### src/rtl/code_change_register_pkg.sv
// code_change_register_pkg: state encoding, default code/permutation and width helper
package code_change_register_pkg;
  typedef enum logic [1:0] {IDLE = 2'd0, ENTRY1 = 2'd1, ENTRY2 = 2'd2, COMMIT = 2'd3} state_t;
  localparam logic [15:0] DEF_CODE = 16'h9070;
  localparam logic [7:0] DEF_PERM = 8'b10_01_11_00;
  function automatic int code_w(int n, int w);
    return n * w;
  endfunction
endpackage

### src/rtl/code_change_register_if.sv
// code_change_register_if: lock-side control, digit entry and status signals of the code register
interface code_change_register_if
  import code_change_register_pkg::*;
#(
  parameter int DIGIT_W = 4,
  parameter int CODE_W = code_w(4, 4)
);
  logic unlocked;
  logic change_req;
  logic abort;
  logic digit_valid;
  logic [DIGIT_W-1:0] digit;
  logic digit_ready;
  logic busy;
  logic commit_done;
  logic mismatch;
  logic aborted;
  logic [CODE_W-1:0] code_out;
  modport master (
    output unlocked, change_req, abort, digit_valid, digit,
    input digit_ready, busy, commit_done, mismatch, aborted, code_out
  );
  modport slave (
    input unlocked, change_req, abort, digit_valid, digit,
    output digit_ready, busy, commit_done, mismatch, aborted, code_out
  );
endinterface

### src/rtl/code_change_register_scrambler.sv
// code_scrambler: combinational digit permutation, slot k takes the source digit named by PERM field k
module code_scrambler #(
  parameter int NUM_DIGITS = 4,
  parameter int DIGIT_W = 4,
  parameter logic [NUM_DIGITS*$clog2(NUM_DIGITS)-1:0] PERM = 8'b10_01_11_00
) (
  input  logic [NUM_DIGITS*DIGIT_W-1:0] code,
  output logic [NUM_DIGITS*DIGIT_W-1:0] scrambled
);
  localparam int SW = $clog2(NUM_DIGITS);
  for (genvar k = 0; k < NUM_DIGITS; k++) begin : g_slot
    localparam int SRC = int'(PERM[k*SW +: SW]);
    assign scrambled[k*DIGIT_W +: DIGIT_W] = code[SRC*DIGIT_W +: DIGIT_W];
  end
endmodule

### src/rtl/code_change_register.sv
// code_change_register: stored passcode with double-entry digit-serial change and scrambled output.
// Optional entry inactivity timeout enabled by CODE_ENTRY_TIMEOUT_EN.
module code_change_register
  import code_change_register_pkg::*;
#(
  parameter int NUM_DIGITS = 4,
  parameter int DIGIT_W = 4,
  parameter int RADIX = 10,
  parameter logic [code_w(NUM_DIGITS, DIGIT_W)-1:0] DEFAULT_CODE = DEF_CODE,
  parameter logic [NUM_DIGITS*$clog2(NUM_DIGITS)-1:0] PERM = DEF_PERM,
  parameter int TIMEOUT_CYCLES = 1000
) (
  input logic clk,
  input logic rst_n,
  code_change_register_if.slave bus
);
  localparam int CW = code_w(NUM_DIGITS, DIGIT_W);
  localparam int SW = $clog2(NUM_DIGITS);
  localparam logic [SW-1:0] LAST = SW'(NUM_DIGITS - 1);
  localparam logic [DIGIT_W:0] RAD = (DIGIT_W + 1)'(RADIX);
  state_t state, next;
  logic [CW-1:0] stored, buf_a, buf_b;
  logic [SW-1:0] cnt, slot;
  logic entry, timeout, cancel, accept, done, match;
  assign entry = state == ENTRY1 || state == ENTRY2;
  assign cancel = entry && (bus.abort || !bus.unlocked || timeout);
  assign accept = entry && !cancel && bus.digit_valid && ({1'b0, bus.digit} < RAD);
  assign done = accept && cnt == LAST;
  assign match = buf_a == buf_b;
  assign slot = LAST - cnt;
  always_comb begin
    next = state;
    bus.digit_ready = entry;
    bus.busy = state != IDLE;
    bus.commit_done = state == COMMIT && match;
    bus.mismatch = state == COMMIT && !match;
    bus.aborted = cancel;
    case (state)
      IDLE:    next = (bus.change_req && bus.unlocked) ? ENTRY1 : IDLE;
      ENTRY1:  next = cancel ? IDLE : done ? ENTRY2 : ENTRY1;
      ENTRY2:  next = cancel ? IDLE : done ? COMMIT : ENTRY2;
      default: next = IDLE;
    endcase
  end
  always_ff @(posedge clk or negedge rst_n)
    if (!rst_n) state <= IDLE;
    else state <= next;
  // first accepted digit lands in the most significant slot
  always_ff @(posedge clk or negedge rst_n)
    if (!rst_n) begin
      stored <= DEFAULT_CODE;
      cnt <= '0;
      buf_a <= '0;
      buf_b <= '0;
    end else begin
      if (state == COMMIT && match) stored <= buf_a;
      if (accept && state == ENTRY1) buf_a[slot*DIGIT_W +: DIGIT_W] <= bus.digit;
      if (accept && state == ENTRY2) buf_b[slot*DIGIT_W +: DIGIT_W] <= bus.digit;
      cnt <= (state != next) ? '0 : accept ? cnt + 1'b1 : cnt;
      if (next == IDLE) begin
        buf_a <= '0;
        buf_b <= '0;
      end
    end
`ifdef CODE_ENTRY_TIMEOUT_EN
  localparam int TW = $clog2(TIMEOUT_CYCLES + 1);
  logic [TW-1:0] idle_cnt;
  always_ff @(posedge clk or negedge rst_n)
    if (!rst_n) idle_cnt <= '0;
    else idle_cnt <= (!entry || accept || state != next) ? '0 : idle_cnt + 1'b1;
  assign timeout = entry && idle_cnt == TW'(TIMEOUT_CYCLES - 1);
`else
  logic unused_timeout;
  assign unused_timeout = |TIMEOUT_CYCLES;
  assign timeout = 1'b0;
`endif
  code_scrambler #(
    .NUM_DIGITS(NUM_DIGITS),
    .DIGIT_W(DIGIT_W),
    .PERM(PERM)
  ) u_scrambler (
    .code(stored),
    .scrambled(bus.code_out)
  );
endmodule

### src/flat_wrapper.sv
// flat-port wrapper written by rule: the top's interface ports become plain ports
module code_change_register_flat import code_change_register_pkg::*;
#(
  parameter int NUM_DIGITS = 4,
  parameter int DIGIT_W = 4,
  parameter int RADIX = 10,
  parameter logic [code_w(NUM_DIGITS, DIGIT_W)-1:0] DEFAULT_CODE = DEF_CODE,
  parameter logic [NUM_DIGITS*$clog2(NUM_DIGITS)-1:0] PERM = DEF_PERM,
  parameter int TIMEOUT_CYCLES = 1000
)
  (clk, rst_n, bus_unlocked, bus_change_req, bus_abort, bus_digit_valid, bus_digit, bus_digit_ready, bus_busy, bus_commit_done, bus_mismatch, bus_aborted, bus_code_out);
  code_change_register_if #(.DIGIT_W(DIGIT_W), .CODE_W((4) * (4))) bus_i ();
  input logic clk;
  input logic rst_n;
  input wire logic [$bits(bus_i.unlocked)-1:0] bus_unlocked;
  input wire logic [$bits(bus_i.change_req)-1:0] bus_change_req;
  input wire logic [$bits(bus_i.abort)-1:0] bus_abort;
  input wire logic [$bits(bus_i.digit_valid)-1:0] bus_digit_valid;
  input wire logic [$bits(bus_i.digit)-1:0] bus_digit;
  output wire logic [$bits(bus_i.digit_ready)-1:0] bus_digit_ready;
  output wire logic [$bits(bus_i.busy)-1:0] bus_busy;
  output wire logic [$bits(bus_i.commit_done)-1:0] bus_commit_done;
  output wire logic [$bits(bus_i.mismatch)-1:0] bus_mismatch;
  output wire logic [$bits(bus_i.aborted)-1:0] bus_aborted;
  output wire logic [$bits(bus_i.code_out)-1:0] bus_code_out;
  assign bus_i.unlocked = bus_unlocked;
  assign bus_i.change_req = bus_change_req;
  assign bus_i.abort = bus_abort;
  assign bus_i.digit_valid = bus_digit_valid;
  assign bus_i.digit = bus_digit;
  assign bus_digit_ready = bus_i.digit_ready;
  assign bus_busy = bus_i.busy;
  assign bus_commit_done = bus_i.commit_done;
  assign bus_mismatch = bus_i.mismatch;
  assign bus_aborted = bus_i.aborted;
  assign bus_code_out = bus_i.code_out;
  code_change_register #(.NUM_DIGITS(NUM_DIGITS), .DIGIT_W(DIGIT_W), .RADIX(RADIX), .DEFAULT_CODE(DEFAULT_CODE), .PERM(PERM), .TIMEOUT_CYCLES(TIMEOUT_CYCLES)) u_core (.clk(clk), .rst_n(rst_n), .bus(bus_i));
endmodule
### config.mk
export PLATFORM = ihp-sg13g2
export DESIGN_NAME = code_change_register_flat
export DESIGN_NICKNAME = d
export VERILOG_FILES = /design/src/rtl/code_change_register_pkg.sv /design/src/rtl/code_change_register_if.sv /design/src/rtl/code_change_register_scrambler.sv /design/src/rtl/code_change_register.sv /design/src/flat_wrapper.sv
export SDC_FILE = /design/constraint.sdc
export NUM_CORES = 1
export LEC_CHECK = 0
export ABC_AREA = 1
export BUFFER_PORTS_ARGS = -buffer_cell sg13g2_buf_2
export CORE_ASPECT_RATIO = 1.4
export CORE_MARGIN = 35
export CORE_UTILIZATION = 58
export CTS_CLUSTER_DIAMETER = 100
export DETAILED_ROUTE_END_ITERATION = 16
export PLACE_DENSITY = 0.89
export REMOVE_ABC_BUFFERS = 1
export SLEW_MARGIN = 30
export SYNTH_ARGS = -nofsm -noshare
export SYNTH_HDL_FRONTEND = slang
export SYNTH_SLANG_ARGS = --single-unit
### constraint.sdc
create_clock -name clk -period 1.3 [get_ports clk]
set_input_delay 0.065 -clock clk [delete_from_list [all_inputs] [get_ports clk]]
set_output_delay 0.065 -clock clk [all_outputs]
set_load 0.01 [all_outputs]
# Yosys cells after proc, flatten, opt, wreduce, memory -nomap -nowiden
# Cells that the tools add are included.
[totals]
regBits = 52
inputBits = 10
out_inout_bits = 21
wordCells = 52
[classes]
addsub = 3
order_cmp = 1
eq_ne = 6
shifts = 2
n_mux = 14
n_reduce_logical = 21
[op_table]
columns = ["operator", "n"]
rows = [
  ["$mux W16", 4],
  ["$neg A4 Y34", 1],
  ["$shift A4 B34 Y16 const A", 1],
  ["$shiftx A4 B34 Y16", 1],
  ["$bwmux W16", 2],
  ["$eq A16 B16 Y1", 1],
  ["$logic_and A1 B1 Y1", 10],
  ["$mux W2", 5],
  ["$reduce_bool A2 Y1", 4],
  ["$eq A2 B2 Y1 const B", 3],
  ["$pmux W2 S3", 1],
  ["$logic_not A2 Y1", 2],
  ["$lt A4 B4 Y1 const B", 1],
  ["$logic_not A1 Y1", 3],
  ["$add A2 B1 Y2 const B", 1],
  ["$eq A2 B1 Y1 const B", 1],
  ["$logic_or A1 B1 Y1", 2],
  ["$mux W1", 2],
  ["$ne A2 B2 Y1", 1],
  ["$sub A2 B2 Y2 const A", 1],
]

# Logic depth before layout (Yosys ltp)
# Gate-level depths: netlist (run 1).
[logic_depth]
word_depth = 13
mapped_depth = 11
ltp_nobuf = 10

# Hierarchy
# From an unflattened synthesis (run 1), not the netlist that was laid out.
[unflattened]
cells_unflattened = 311
hier_area_um2 = 4766.4
[by_module_without_submodules]
columns = ["module", "n_inst", "cells_per_inst", "area_per_inst_um2", "seq_area_each_um2"]
rows = [
  ["code_change_register", 1, 295, 4650.3, 2547.4],
  ["code_scrambler", 1, 16, 116.1, 0.0],
]

# Worst setup path after synthesis (run 1)
# No wires, ideal clock.
[synth_path]
path_kind = "register to register"
from = "register u_core.state[0]"
to = "register u_core.buf_a[10]"
arrival_ns = 1.034
t_required_ns = 1.181
setup_slack_ns = 0.147
stages_incl_launch_ff = 11
path_cell_list = "dfrbpq_1 -> inv_2 -> nand2_1 -> nor2_2 -> nand3_1 -> nand2_1 -> nor2b_2 -> nand2_2 -> buf_8 -> nand4_1 -> nand2_1"
[synth_via]
elab_chain_cells = 13
elab_cells_between_ends = 19
classes_between = "eq/ne: 2; mux: 6; reduce/logical: 11"
[synth_lines]
columns = ["element", "line", "source"]
rows = [
  ["start, declared", "code_change_register.sv:21", "state_t state, next;"],
  ["start signal, assigned", "code_change_register.sv:47", "else state <= next;"],
  ["$eq A2 B1 Y1 or $eq A2 B2 Y1 (tied branches)", "code_change_register.sv:25, code_change_register.sv:38, code_change_register.sv:57", ""],
  ["$logic_or A1 B1 Y1", "code_change_register.sv:25", "assign entry = state == ENTRY1 || state == ENTRY2;"],
  ["$logic_and A1 B1 Y1", "code_change_register.sv:26", "assign cancel = entry && (bus.abort || !bus.unlocked || timeout);"],
  ["$logic_not A1 Y1", "code_change_register.sv:27", "assign accept = entry && !cancel && bus.digit_valid && ({1'b0, bus.digit} < RAD);"],
  ["$logic_and A1 B1 Y1 (3 in series)", "code_change_register.sv:27", ""],
  ["$logic_and A1 B1 Y1", "code_change_register.sv:28", "assign done = accept && cnt == LAST;"],
  ["$mux W1 or $mux W2 (tied branches)", "code_change_register.sv:41, code_change_register.sv:40", ""],
  ["$mux W2 (on tied branches)", "code_change_register.sv:41, code_change_register.sv:40", ""],
  ["$pmux W2 S3", "code_change_register.sv:38", "case (state)"],
  ["$logic_not A2 Y1", "code_change_register.sv:60", "if (next == IDLE) begin"],
  ["$mux W16 or $reduce_bool A2 Y1 (tied branches)", "--", ""],
  ["end signal, assigned by index", "code_change_register.sv:57", "if (accept && state == ENTRY1) buf_a[slot*DIGIT_W +: DIGIT_W] <= bus.digit;"],
  ["end, declared", "code_change_register.sv:22", "logic [CW-1:0] stored, buf_a, buf_b;"],
]
# Parallel ways exist; a longest one is shown, timed or not.
# A chain may end at the register's enable or synchronous reset.

# Worst setup path after layout (run 1)
[layout_path]
from = "register u_core.buf_a[12]"
to = "output port bus_commit_done"
[layout_via]
elab_chain_cells = 2
[layout_lines]
columns = ["element", "line", "source"]
rows = [
  ["$eq A16 B16 Y1", "code_change_register.sv:29", "assign match = buf_a == buf_b;"],
  ["$logic_and A1 B1 Y1", "code_change_register.sv:35", "bus.commit_done = state == COMMIT && match;"],
  ["end, declared", "flat_wrapper.sv:22", "output wire logic [$bits(bus_i.commit_done)-1:0] bus_commit_done;"],
]
# Every way passes these cells.

==> out/qor.csv, run 1 <==
stage;metric;value;unit
sta;slew_headroom;0.8757;
cells_and_area;syn2layout_area_growth;13.52;%
global_route;grt_pass1_vias;2181;
cts;cts_buffer_depth;2;
cts;cts_sinks;52;
die;die_width;147.1;um
cts;cts_tree;done;
sta;fin_ws;0.02077;ns
place;gp_congestion;0.4937;
sta;setup_violations;0;
hold_path;min_path_type;in -> async;
logic_synthesis;synth_cell_types;27;
logic_synthesis;yosys_warnings;1;
die;initial_core_util;0.6162;
logic_synthesis;synth_top_area_frac;0.5275;
place;place_ws;-0.005848;ns
die;taps;0;
worst_setup_path;worstPathRequired;1.24;ns
die;rows;27;
logic_synthesis;synth_cells;304;
cts;htreeDepth;3;
sta;fmax;0.7817;GHz
sta;fin_crit;1.279;ns
logic_synthesis;syn_area_per_cell;15.89;um^2
global_route;grt.overflow.total;0;
route;vias;2252;
job;drv_cap;0;
cells_and_area;antenna_cells;0;
cells_and_area;fin_nets;388;
cts;holdBufCountCts;0;
power;p_per_area;530.2;nW/um^2
cts;clk_pin_slew;0.05;ns
cts;root_buffer;buf_4;
worst_setup_path;arrival;1.21;ns
route;drc;0;
place;io_buffers;30;
worst_setup_path;startpoint_type;flip-flop;
cells_and_area;postLayoutCellArea;5483;um^2
die;fp.coreArea;7838;um^2
sta;hold_violations;0;
global_route;grt_max_degree;9;
logic_synthesis;synthTopCellsByArea;dfrbpq_1, nand2_1, nand4_1;
global_route;antenna_found_initial;0;
die;dieArea;26180;um^2
global_route;grt.total_usage;0.04609;
logic_synthesis;syn-cell-area;4830;um^2
die;fp.dieH;178.0;um
route;first_iter_violations;179;
die;io-pin-count;31;
route;firstDrtPassIters;4;
worst_setup_path;cpMaxStageDelayCell;dfrbpq_2;
power;p_total;2.907;mW
sta;drv_fanout;0;
logic_synthesis;ys_ff_latch;52;
worst_setup_path;critPathKind;reg -> out;
cts;insertion_delay;0.23;ns
power;max-vdd-ir-drop;0.004946;V
route;vias_per_cell;5.926;
worst_setup_path;max_stage_delay;0.20;ns
worst_setup_path;critPathMostFrequentCell;buf_8;
place;dpl.hpwl;6810;um
power;p_leak;174.1;nW
route;ant_nets;0;
cells_and_area;drive_above_1_share;0.2053;
logic_synthesis;ys.flop_type;dfrbpq_1;
sta;skew;0.008703;ns
sta;tightest_slew;0.3118;ns
worst_setup_path;critPathCaptureType;output pin;
route;wl_per_cell;23.17;um
cts;cts_buffers;9;
global_route;grt_pass1_wl;13900;um
route;routed_wl;8805;um
logic_synthesis;yosysTopAreaCell;dfrbpq_1;
worst_setup_path;path_max_fanout;7;
sta;rsz0062_at_grt;yes;
run_status;status;complete, no violations;
place;placed_area;5135;um^2
sta;drv_slew;0;
cells_and_area;fill_cells;377;
sta;finalCritPeriodShare;0.9840;
logic_synthesis;synth_seq_area_share;0.5275;
worst_setup_path;path_cells;xor2_1 -> nor4_2 -> nand2_1 -> nor2_2 -> nand2_2 -> buf_8 -> inv_4 -> buf_8;
metrics by stage:
stage	setup TNS, ns	hold WS (ns)	utilization	instances
after floorplan	0	0.1620	-	292
after global placement	0	0.2592	0.6551	355
after detailed placement	-0.006492	0.2608	0.6551	355
after CTS	-0.01278	0.01373	0.6792	369
after global routing	-0.2488	0.008071	0.6995	380
final	0	0.01996	0.6995	380
where the power goes:
group	internal [mW]	total [mW]	switching, mW
Clock	0.265	0.599	0.334
Combinational	0.0459	0.139	0.0933
Sequential	2.16	2.17	0.00451
layer usage:
layer	vias to the layer above	global-route usage	wire (um)
Metal4	2	0	537
Metal1	1185	-	-
Metal2	986	0.1289	4858
Metal3	79	0.06285	3404
Metal5	-	0	4
cell type report:
type / count / area, um^2 / area share
multi-input cells: 210 / 1932 / 0.3524
clock inverters: 4 / 21.77 / 0.003971
inverters: 30 / 170.6 / 0.03111
clock buffers: 9 / 130.6 / 0.02383
repair buffers: 75 / 671.3 / 0.1224
flip-flops and latches: 52 / 2556 / 0.4662
worst max-delay path, delay by kind of cell, from the launching register on:
kind                      cells  cell delay [ns]
xor gates and xnor gates      1             0.12
buffers and inverters         3             0.19
DFF                           1             0.20
and+or+nand+nor               4             0.48
path summary, 6_finish.rpt:
check / startpoint / endpoint / slack, ns / cells past startpoint
min in group clk: bus_digit[0] / u_core.buf_b[0] / 0.07 / 3
min: rst_n / u_core.buf_b[11] / 0.02 / 1
max in group asynchronous: rst_n / u_core.stored[1] / 0.78 / 3
max reg2reg: u_core.cnt[1] / u_core.buf_a[14] / 0.07 / 9
max: u_core.buf_a[12] / bus_commit_done / 0.02 / 8
min reg2reg: u_core.stored[11] / u_core.stored[11] / 0.29 / 2
registers in the layout, summed over array words and instances, names as in the netlist:
| register | count |
|---|---|
| u_core.buf_a | 16 |
| u_core.buf_b | 16 |
| u_core.stored | 16 |
| u_core.cnt | 2 |
| u_core.state | 2 |
cells by family (layout without fill, tap and decap cells):
| kind of cell | count (synthesis) | after routing | synth area share |
|---|---|---|---|
| and+or+nand+nor | 177 | 177 | 0.3137 |
| DFF | 52 | 52 | 0.5275 |
| buffers and inverters | 42 | 118 | 0.07777 |
| AOI/OAI and AO/OA | 20 | 20 | 0.04201 |
| xor gates and xnor gates | 13 | 13 | 0.03907 |
cell usage after synthesis, types with 2 or more instances:
cell / instances
xor2_1: 9
nand3_1: 18
inv_1: 29
nand2_2: 6
nand2_1: 99
o21ai_1: 9
a22oi_1: 9
xnor2_1: 4
dfrbpq_1: 52
buf_4: 2
nor2_2: 5
nand4_1: 25
buf_2: 3
nand3b_1: 4
nor2_1: 9
nor2b_2: 4
buf_8: 4
nor4_1: 3
buf_1: 2
cells in the final DEF, fill, tap and decap left out:
| cell type | count |
|---|---|
| nand2_1 | 98 |
| dfrbpq_1 | 47 |
| buf_2 | 36 |
| buf_1 | 33 |
| inv_1 | 32 |
| nand4_1 | 25 |
| nand3_1 | 18 |
| buf_4 | 13 |
| xor2_1 | 9 |
| nor2_1 | 9 |
| a22oi_1 | 9 |
| o21ai_1 | 9 |
| nand2_2 | 7 |
| nor2_2 | 5 |
| dfrbpq_2 | 5 |
| nor2b_2 | 4 |
| xnor2_1 | 4 |
| nand3b_1 | 4 |
| nor4_2 | 2 |
| buf_8 | 2 |
| inv_2 | 1 |
| nand2b_2 | 1 |
| and2_1 | 1 |
| a21oi_2 | 1 |
| nor4_1 | 1 |
| inv_4 | 1 |
| nor3_1 | 1 |
| a21oi_1 | 1 |
| nor2b_1 | 1 |
what timing repair did:
| action | CTS | global route |
|---|---|---|
| setup endpoints to repair | 7 | 42 |
| setup buffers | 1 | 11 |
| gates resized for setup | 6 | 19 |
| pin swaps | 3 | 8 |
(Power assumes the default switching activity.)
==> run 2: changes to the inputs <==
--- a/config.mk
+++ b/config.mk
@@ -14,6 +14,7 @@
 export DETAILED_ROUTE_END_ITERATION = 16
 export PLACE_DENSITY = 0.89
 export REMOVE_ABC_BUFFERS = 1
+export SETUP_SLACK_MARGIN = 0.5
 export SLEW_MARGIN = 30
 export SYNTH_ARGS = -nofsm -noshare
 export SYNTH_HDL_FRONTEND = slang
==> run 2 against run 1 <==
Net effect:
- wire length rose by 20%
- global-route usage rose by 0.44 points
- worst hold slack improved by 0.0026 ns
- maximum frequency fell by 0.80%
- final cell count rose by 9.5%
==> out/qor.csv, run 2 (synthesis results as in run 1) <==
stage;metric;value;unit
global_route;grt_max_degree;9;
route;firstDrtPassIters;4;
die;rows;27;
worst_setup_path;r2r-start;u_core.buf_a[14];
die;fp.dieH;178.0;um
sta;drv_slew;0;
place;io_buffers;30;
cells_and_area;fin_nets;424;
worst_setup_path;cpMaxStageDelayCell;dfrbpq_2;
power;p_per_area;490.2;nW/um^2
cells_and_area;largestRegisters;u_core.buf_a (16), u_core.buf_b (16), u_core.stored (16);
worst_setup_path;startpoint_type;flip-flop;
worst_setup_path;path_max_fanout;3;
sta;skew;0.01015;ns
global_route;grt_pass1_vias;2311;
worst_setup_path;path_cells;xor2_1 -> nor4_2 -> nand2_1 -> nor2_2 -> nand2_2 -> buf_8 -> inv_4 -> buf_8;
die;dieArea;26180;um^2
worst_setup_path;critPathCaptureType;output pin;
sta;slew_headroom;0.8576;
sta;drv_fanout;0;
power;max-vdd-ir-drop;0.005768;V
worst_setup_path;crit_start;u_core.buf_a[14];
cts;cts_sinks;52;
sta;timing.setup.tns;0;ns
power;p_leak;159.8;nW
job;drv_cap;0;
die;die_width;147.1;um
cts;cts_tree;done;
route;wl_per_cell;25.37;um
cells_and_area;drive_above_1_share;0.3365;
place;gp_congestion;0.4937;
global_route;grt_pass1_wl;15110;um
route;ant_nets;0;
route;vias_per_cell;6.180;
sta;fmax;0.7754;GHz
cells_and_area;postLayoutCellArea;6066;um^2
global_route;grt.overflow.total;0;
sta;finalCritPeriodShare;0.9920;
cts;root_buffer;buf_4;
cells_and_area;fill_cells;299;
worst_setup_path;worstPathRequired;1.24;ns
cells_and_area;antenna_cells;0;
cts;cts_buffers;9;
worst_setup_path;crit_buf_inv;3;
run_status;status;complete, no violations;
route;vias;2571;
cts;clk_pin_slew;0.06;ns
die;taps;0;
worst_setup_path;arrival;1.22;ns
sta;setup_violations;0;
cells_and_area;layout_common_cells;nand2_1, buf_1, buf_2, nand2_2, dfrbpq_1;
place;placed_area;5135;um^2
die;initial_core_util;0.6162;
cells_and_area;syn2layout_area_growth;25.58;%
place;dpl.hpwl;6810;um
global_route;antenna_found_initial;0;
power;p_total;2.974;mW
global_route;grt.total_usage;0.05049;
cts;htreeDepth;3;
sta;tightest_slew;0.3571;ns
die;fp.coreArea;7838;um^2
cts;insertion_delay;0.24;ns
hold_path;min_path_type;in -> async;
route;drc;0;
sta;fin_crit;1.290;ns
worst_setup_path;critPathMostFrequentCell;buf_8;
die;io-pin-count;31;
sta;rsz0062_at_grt;yes;
sta;hold_violations;0;
route;first_iter_violations;227;
worst_setup_path;max_stage_delay;0.21;ns
worst_setup_path;critPathTopFamily;simple AND/OR/NAND/NOR gates;
route;routed_wl;10550;um
cts;holdBufCountCts;0;
cells_and_area;layout.cells.most_common;nand2_1;
cts;cts_buffer_depth;2;
worst_setup_path;critPathKind;reg -> out;
-- run 2: through the flow --
step / util / worst slack, ns / instances / hold WS (ns)
floorplan: - / 0.1012 / 292 / 0.1620
global placement: 0.6551 / 0.05670 / 355 / 0.2592
detailed placement: 0.6551 / -0.005848 / 355 / 0.2608
CTS: 0.7315 / 0.03155 / 400 / 0.01371
global route: 0.7738 / -0.09202 / 416 / 0.01343
finish: 0.7738 / 0.01040 / 416 / 0.02260
-- run 2: final cells by class --
class | count | area [um^2] | area share
clock buffer | 9 | 130.6 | 0.02154
clock inverter | 4 | 21.77 | 0.003590
inverter | 30 | 181.4 | 0.02991
multi-input combinational | 210 | 2059 | 0.3395
sequential | 52 | 2575 | 0.4245
timing repair buffer | 111 | 1098 | 0.1810
-- run 2: final timing paths --
check	depth (start not counted)	slack, ns	end
min in group clk	3	0.08	u_core.buf_b[0]
max reg2reg	10	0.04	u_core.stored[5]
min reg2reg	2	0.29	u_core.stored[3]
min	1	0.02	u_core.buf_b[11]
max in group asynchronous	3	0.77	u_core.stored[1]
max	8	0.01	bus_commit_done
-- run 2: metal layers --
metal	vias up	track usage	wire, um
Metal2	1155	0.1460	5827
Metal3	151	0.06512	3849
Metal4	0	0	874
Metal5	-	0	0
Metal1	1265	-	-
-- run 2: timing repair --
action / CTS / global route
pin swaps: 26 / 40
gates resized for setup: 52 / 46
endpoints found under the hold margin: 0 / 0
endpoints found under the setup margin: 56 / 56
setup buffers: 32 / 16
-- run 2: power breakdown --
part	total [mW]	switching (mW)	internal, mW
clock network	0.617	0.352	0.265
logic	0.188	0.112	0.0764
registers	2.17	0.00389	2.16
total	2.97	0.467	2.51
==> run 3: changes to the inputs <==
--- a/config.mk
+++ b/config.mk
@@ -12,7 +12,7 @@
 export CORE_UTILIZATION = 58
 export CTS_CLUSTER_DIAMETER = 100
 export DETAILED_ROUTE_END_ITERATION = 16
-export PLACE_DENSITY = 0.89
+export PLACE_DENSITY = 0.81
 export REMOVE_ABC_BUFFERS = 1
 export SETUP_SLACK_MARGIN = 0.5
 export SLEW_MARGIN = 30
==> run 3 against run 2 <==
Net effect:
- sequential share of layout area up 1.7 points
- via count down 8.1%
- critical path depth up 2
- final cell count down 4.6%
- register-to-register slack better by 0.05 ns
- die area unchanged
- highest routed layer is now Metal5
==> out/qor.csv, run 3 (synthesis results as in run 1) <==
stage;metric;value;unit
power;p_sw_frac;0.1507;
route;drc;0;
global_route;grt.overflow.total;0;
cts;clk_pin_slew;0.05;ns
cells_and_area;antenna_cells;0;
cts;holdBufCountCts;0;
sta;hold_slack;0.04941;ns
power;seqPwrFrac;0.737;
worst_setup_path;path_max_fanout;7;
sta;timing.setup.tns;0;ns
global_route;grt.total_usage;0.04789;
worst_setup_path;r2r-start;u_core.state[0];
power;p_int;2.503;mW
sta;slew_headroom;0.8842;
sta;fmax;0.8239;GHz
cells_and_area;multi_input_area;1972;um^2
worst_setup_path;rrSetupSlack;0.09;ns
worst_setup_path;max_stage_delay;0.22;ns
hold_path;min_path_type;in -> async;
place;gp_congestion;0.4762;
power;clkPwrFrac;0.203;
die;dieArea;26180;um^2
route;first_iter_violations;180;
worst_setup_path;r2r_cells;10;
cells_and_area;fill_cells;328;
worst_setup_path;startpoint_type;flip-flop;
run_status;status;complete, no violations;
worst_setup_path;critPathKind;reg -> reg;
global_route;antenna_found_initial;0;
power;p_per_area;505.9;nW/um^2
power;p_sw;0.4443;mW
die;rows;27;
job;drv_cap;0;
global_route;grt_max_degree;9;
die;initial_core_util;0.6162;
place;io_buffers;30;
sta;fin_ws;0.08632;ns
die;taps;0;
place;place_ws;0.06325;ns
sta;skew;0.006980;ns
worst_setup_path;arrival;1.33;ns
sta;rsz0062_at_grt;yes;
worst_setup_path;critPathTopFamily;simple AND/OR/NAND/NOR gates;
route;routed_wl;9351;um
worst_setup_path;worstPathRequired;1.42;ns
sta;drv_slew;0;
sta;finalCritPeriodShare;0.9336;
cells_and_area;syn2layout_area_growth;20.62;%
route;ant_nets;0;
cts;cts_sinks;52;
cts;htreeDepth;3;
die;fp.coreArea;7838;um^2
route;wl_per_cell;23.55;um
worst_setup_path;critPathCaptureType;flip-flop;
worst_setup_path;path_cells;inv_4 -> nand2_2 -> nor2_2 -> nand3_1 -> nand2_2 -> nor2b_2 -> nand2_2 -> buf_8 -> nand4_1 -> nand2_1;
place;placed_area;5166;um^2
die;fp.dieH;178.0;um
cells_and_area;seq_area;2575;um^2
sta;setup_violations;0;
die;die_width;147.1;um
sta;tightest_slew;0.2903;ns
global_route;grt_pass1_vias;2240;
cts;cts_buffer_depth;2;
cts;cts_buffers;9;
power;p_leak;167.8;nW
worst_setup_path;timing.rr.end;u_core.buf_a[4];
cts;root_buffer;buf_4;
global_route;grt_pass1_wl;14310;um
place;dpl.hpwl;6837;um
worst_setup_path;critPathMostFrequentCell;nand2_2;
route;firstDrtPassIters;4;
cells_and_area;fin_util;0.7433;
power;max-vdd-ir-drop;0.003474;V
cells_and_area;layout.cells.most_common;nand2_1;
cells_and_area;drive_above_1_share;0.2846;
sta;fin_crit;1.214;ns
sta;hold_violations;0;
cts;cts_tree;done;
worst_setup_path;cpMaxStageDelayCell;dfrbpq_2;
cells_and_area;layout_common_cells;nand2_1, buf_2, buf_1, dfrbpq_1, inv_1;
cts;insertion_delay;0.23;ns
die;io-pin-count;31;
route;vias_per_cell;5.955;
route;vias;2364;
cells_and_area;postLayoutCellArea;5826;um^2
power;pwr-share-comb;0.061;
cells_and_area;fin_nets;405;
cells_and_area;largestRegisters;u_core.buf_a (16), u_core.buf_b (16), u_core.stored (16);
worst_setup_path;crit_buf_inv;2;
sta;drv_fanout;0;
==> run 3: routing by layer <==
layer,GRT usage,routed length [um],vias to the layer above
Metal1,-,-,1226
Metal2,0.1322,5010,1047
Metal3,0.06646,3740,87
Metal4,0.0003416,578,4
Metal5,0,23,-
==> run 3: how the worst max path moves through the flow <==
| stage | from | end | slack, ns | cells past startpoint |
|---|---|---|---|---|
| after floorplan | u_core.buf_a[7] | u_core.stored[12] | 0.10 | 7 |
| after global placement | u_core.buf_a[12] | u_core.stored[12] | 0.11 | 8 |
| after detailed placement | u_core.state[1] | u_core.buf_a[9] | 0.06 | 8 |
| after CTS | u_core.buf_b[15] | bus_commit_done | 0.06 | 9 |
| after global routing | u_core.buf_b[3] | bus_commit_done | -0.05 | 10 |
| final | u_core.state[0] | u_core.buf_a[4] | 0.09 | 10 |
==> run 3: power groups by stage <==
stage	Combinational, mW	Clock, mW	Sequential [mW]
floorplan	0.0557	0	2.20
global placement	0.132	0	2.20
detailed placement	0.136	0	2.20
CTS	0.156	0.608	2.17
global route	0.193	0.666	2.17
finish	0.179	0.598	2.17
==> run 3: what timing repair did <==
item                                    CTS  global route
gates resized for setup                  38            27
setup buffers                            18            12
pin swaps                                14            27
endpoints found under the setup margin   56            56
==> run 3: worst reg2reg max path: stages, from the launching register on <==
cell      delay, ns
dfrbpq_2       0.22
inv_4          0.03
nand2_2        0.06
nor2_2         0.10
nand3_1        0.14
nand2_2        0.06
nor2b_2        0.07
nand2_2        0.11
buf_8          0.11
nand4_1        0.13
nand2_1        0.06
==> run 3: through the flow <==
stage          power, mW  cells
2_1_floorplan      2.254    292
3_3_place_gp       2.330    354
3_5_place_dp       2.334    354
4_1_cts            2.932    385
5_1_grt            3.027    397
6_report           2.948    397
==> run 3: cell type report <==
type                            instances  area share
Timing Repair Buffer                   92      0.1604
Multi-Input combinational cell        210      0.3385
Clock buffer                            9     0.02242
Inverter                               30     0.03301
Sequential cell                        52      0.4419
Clock inverter                          4    0.003737
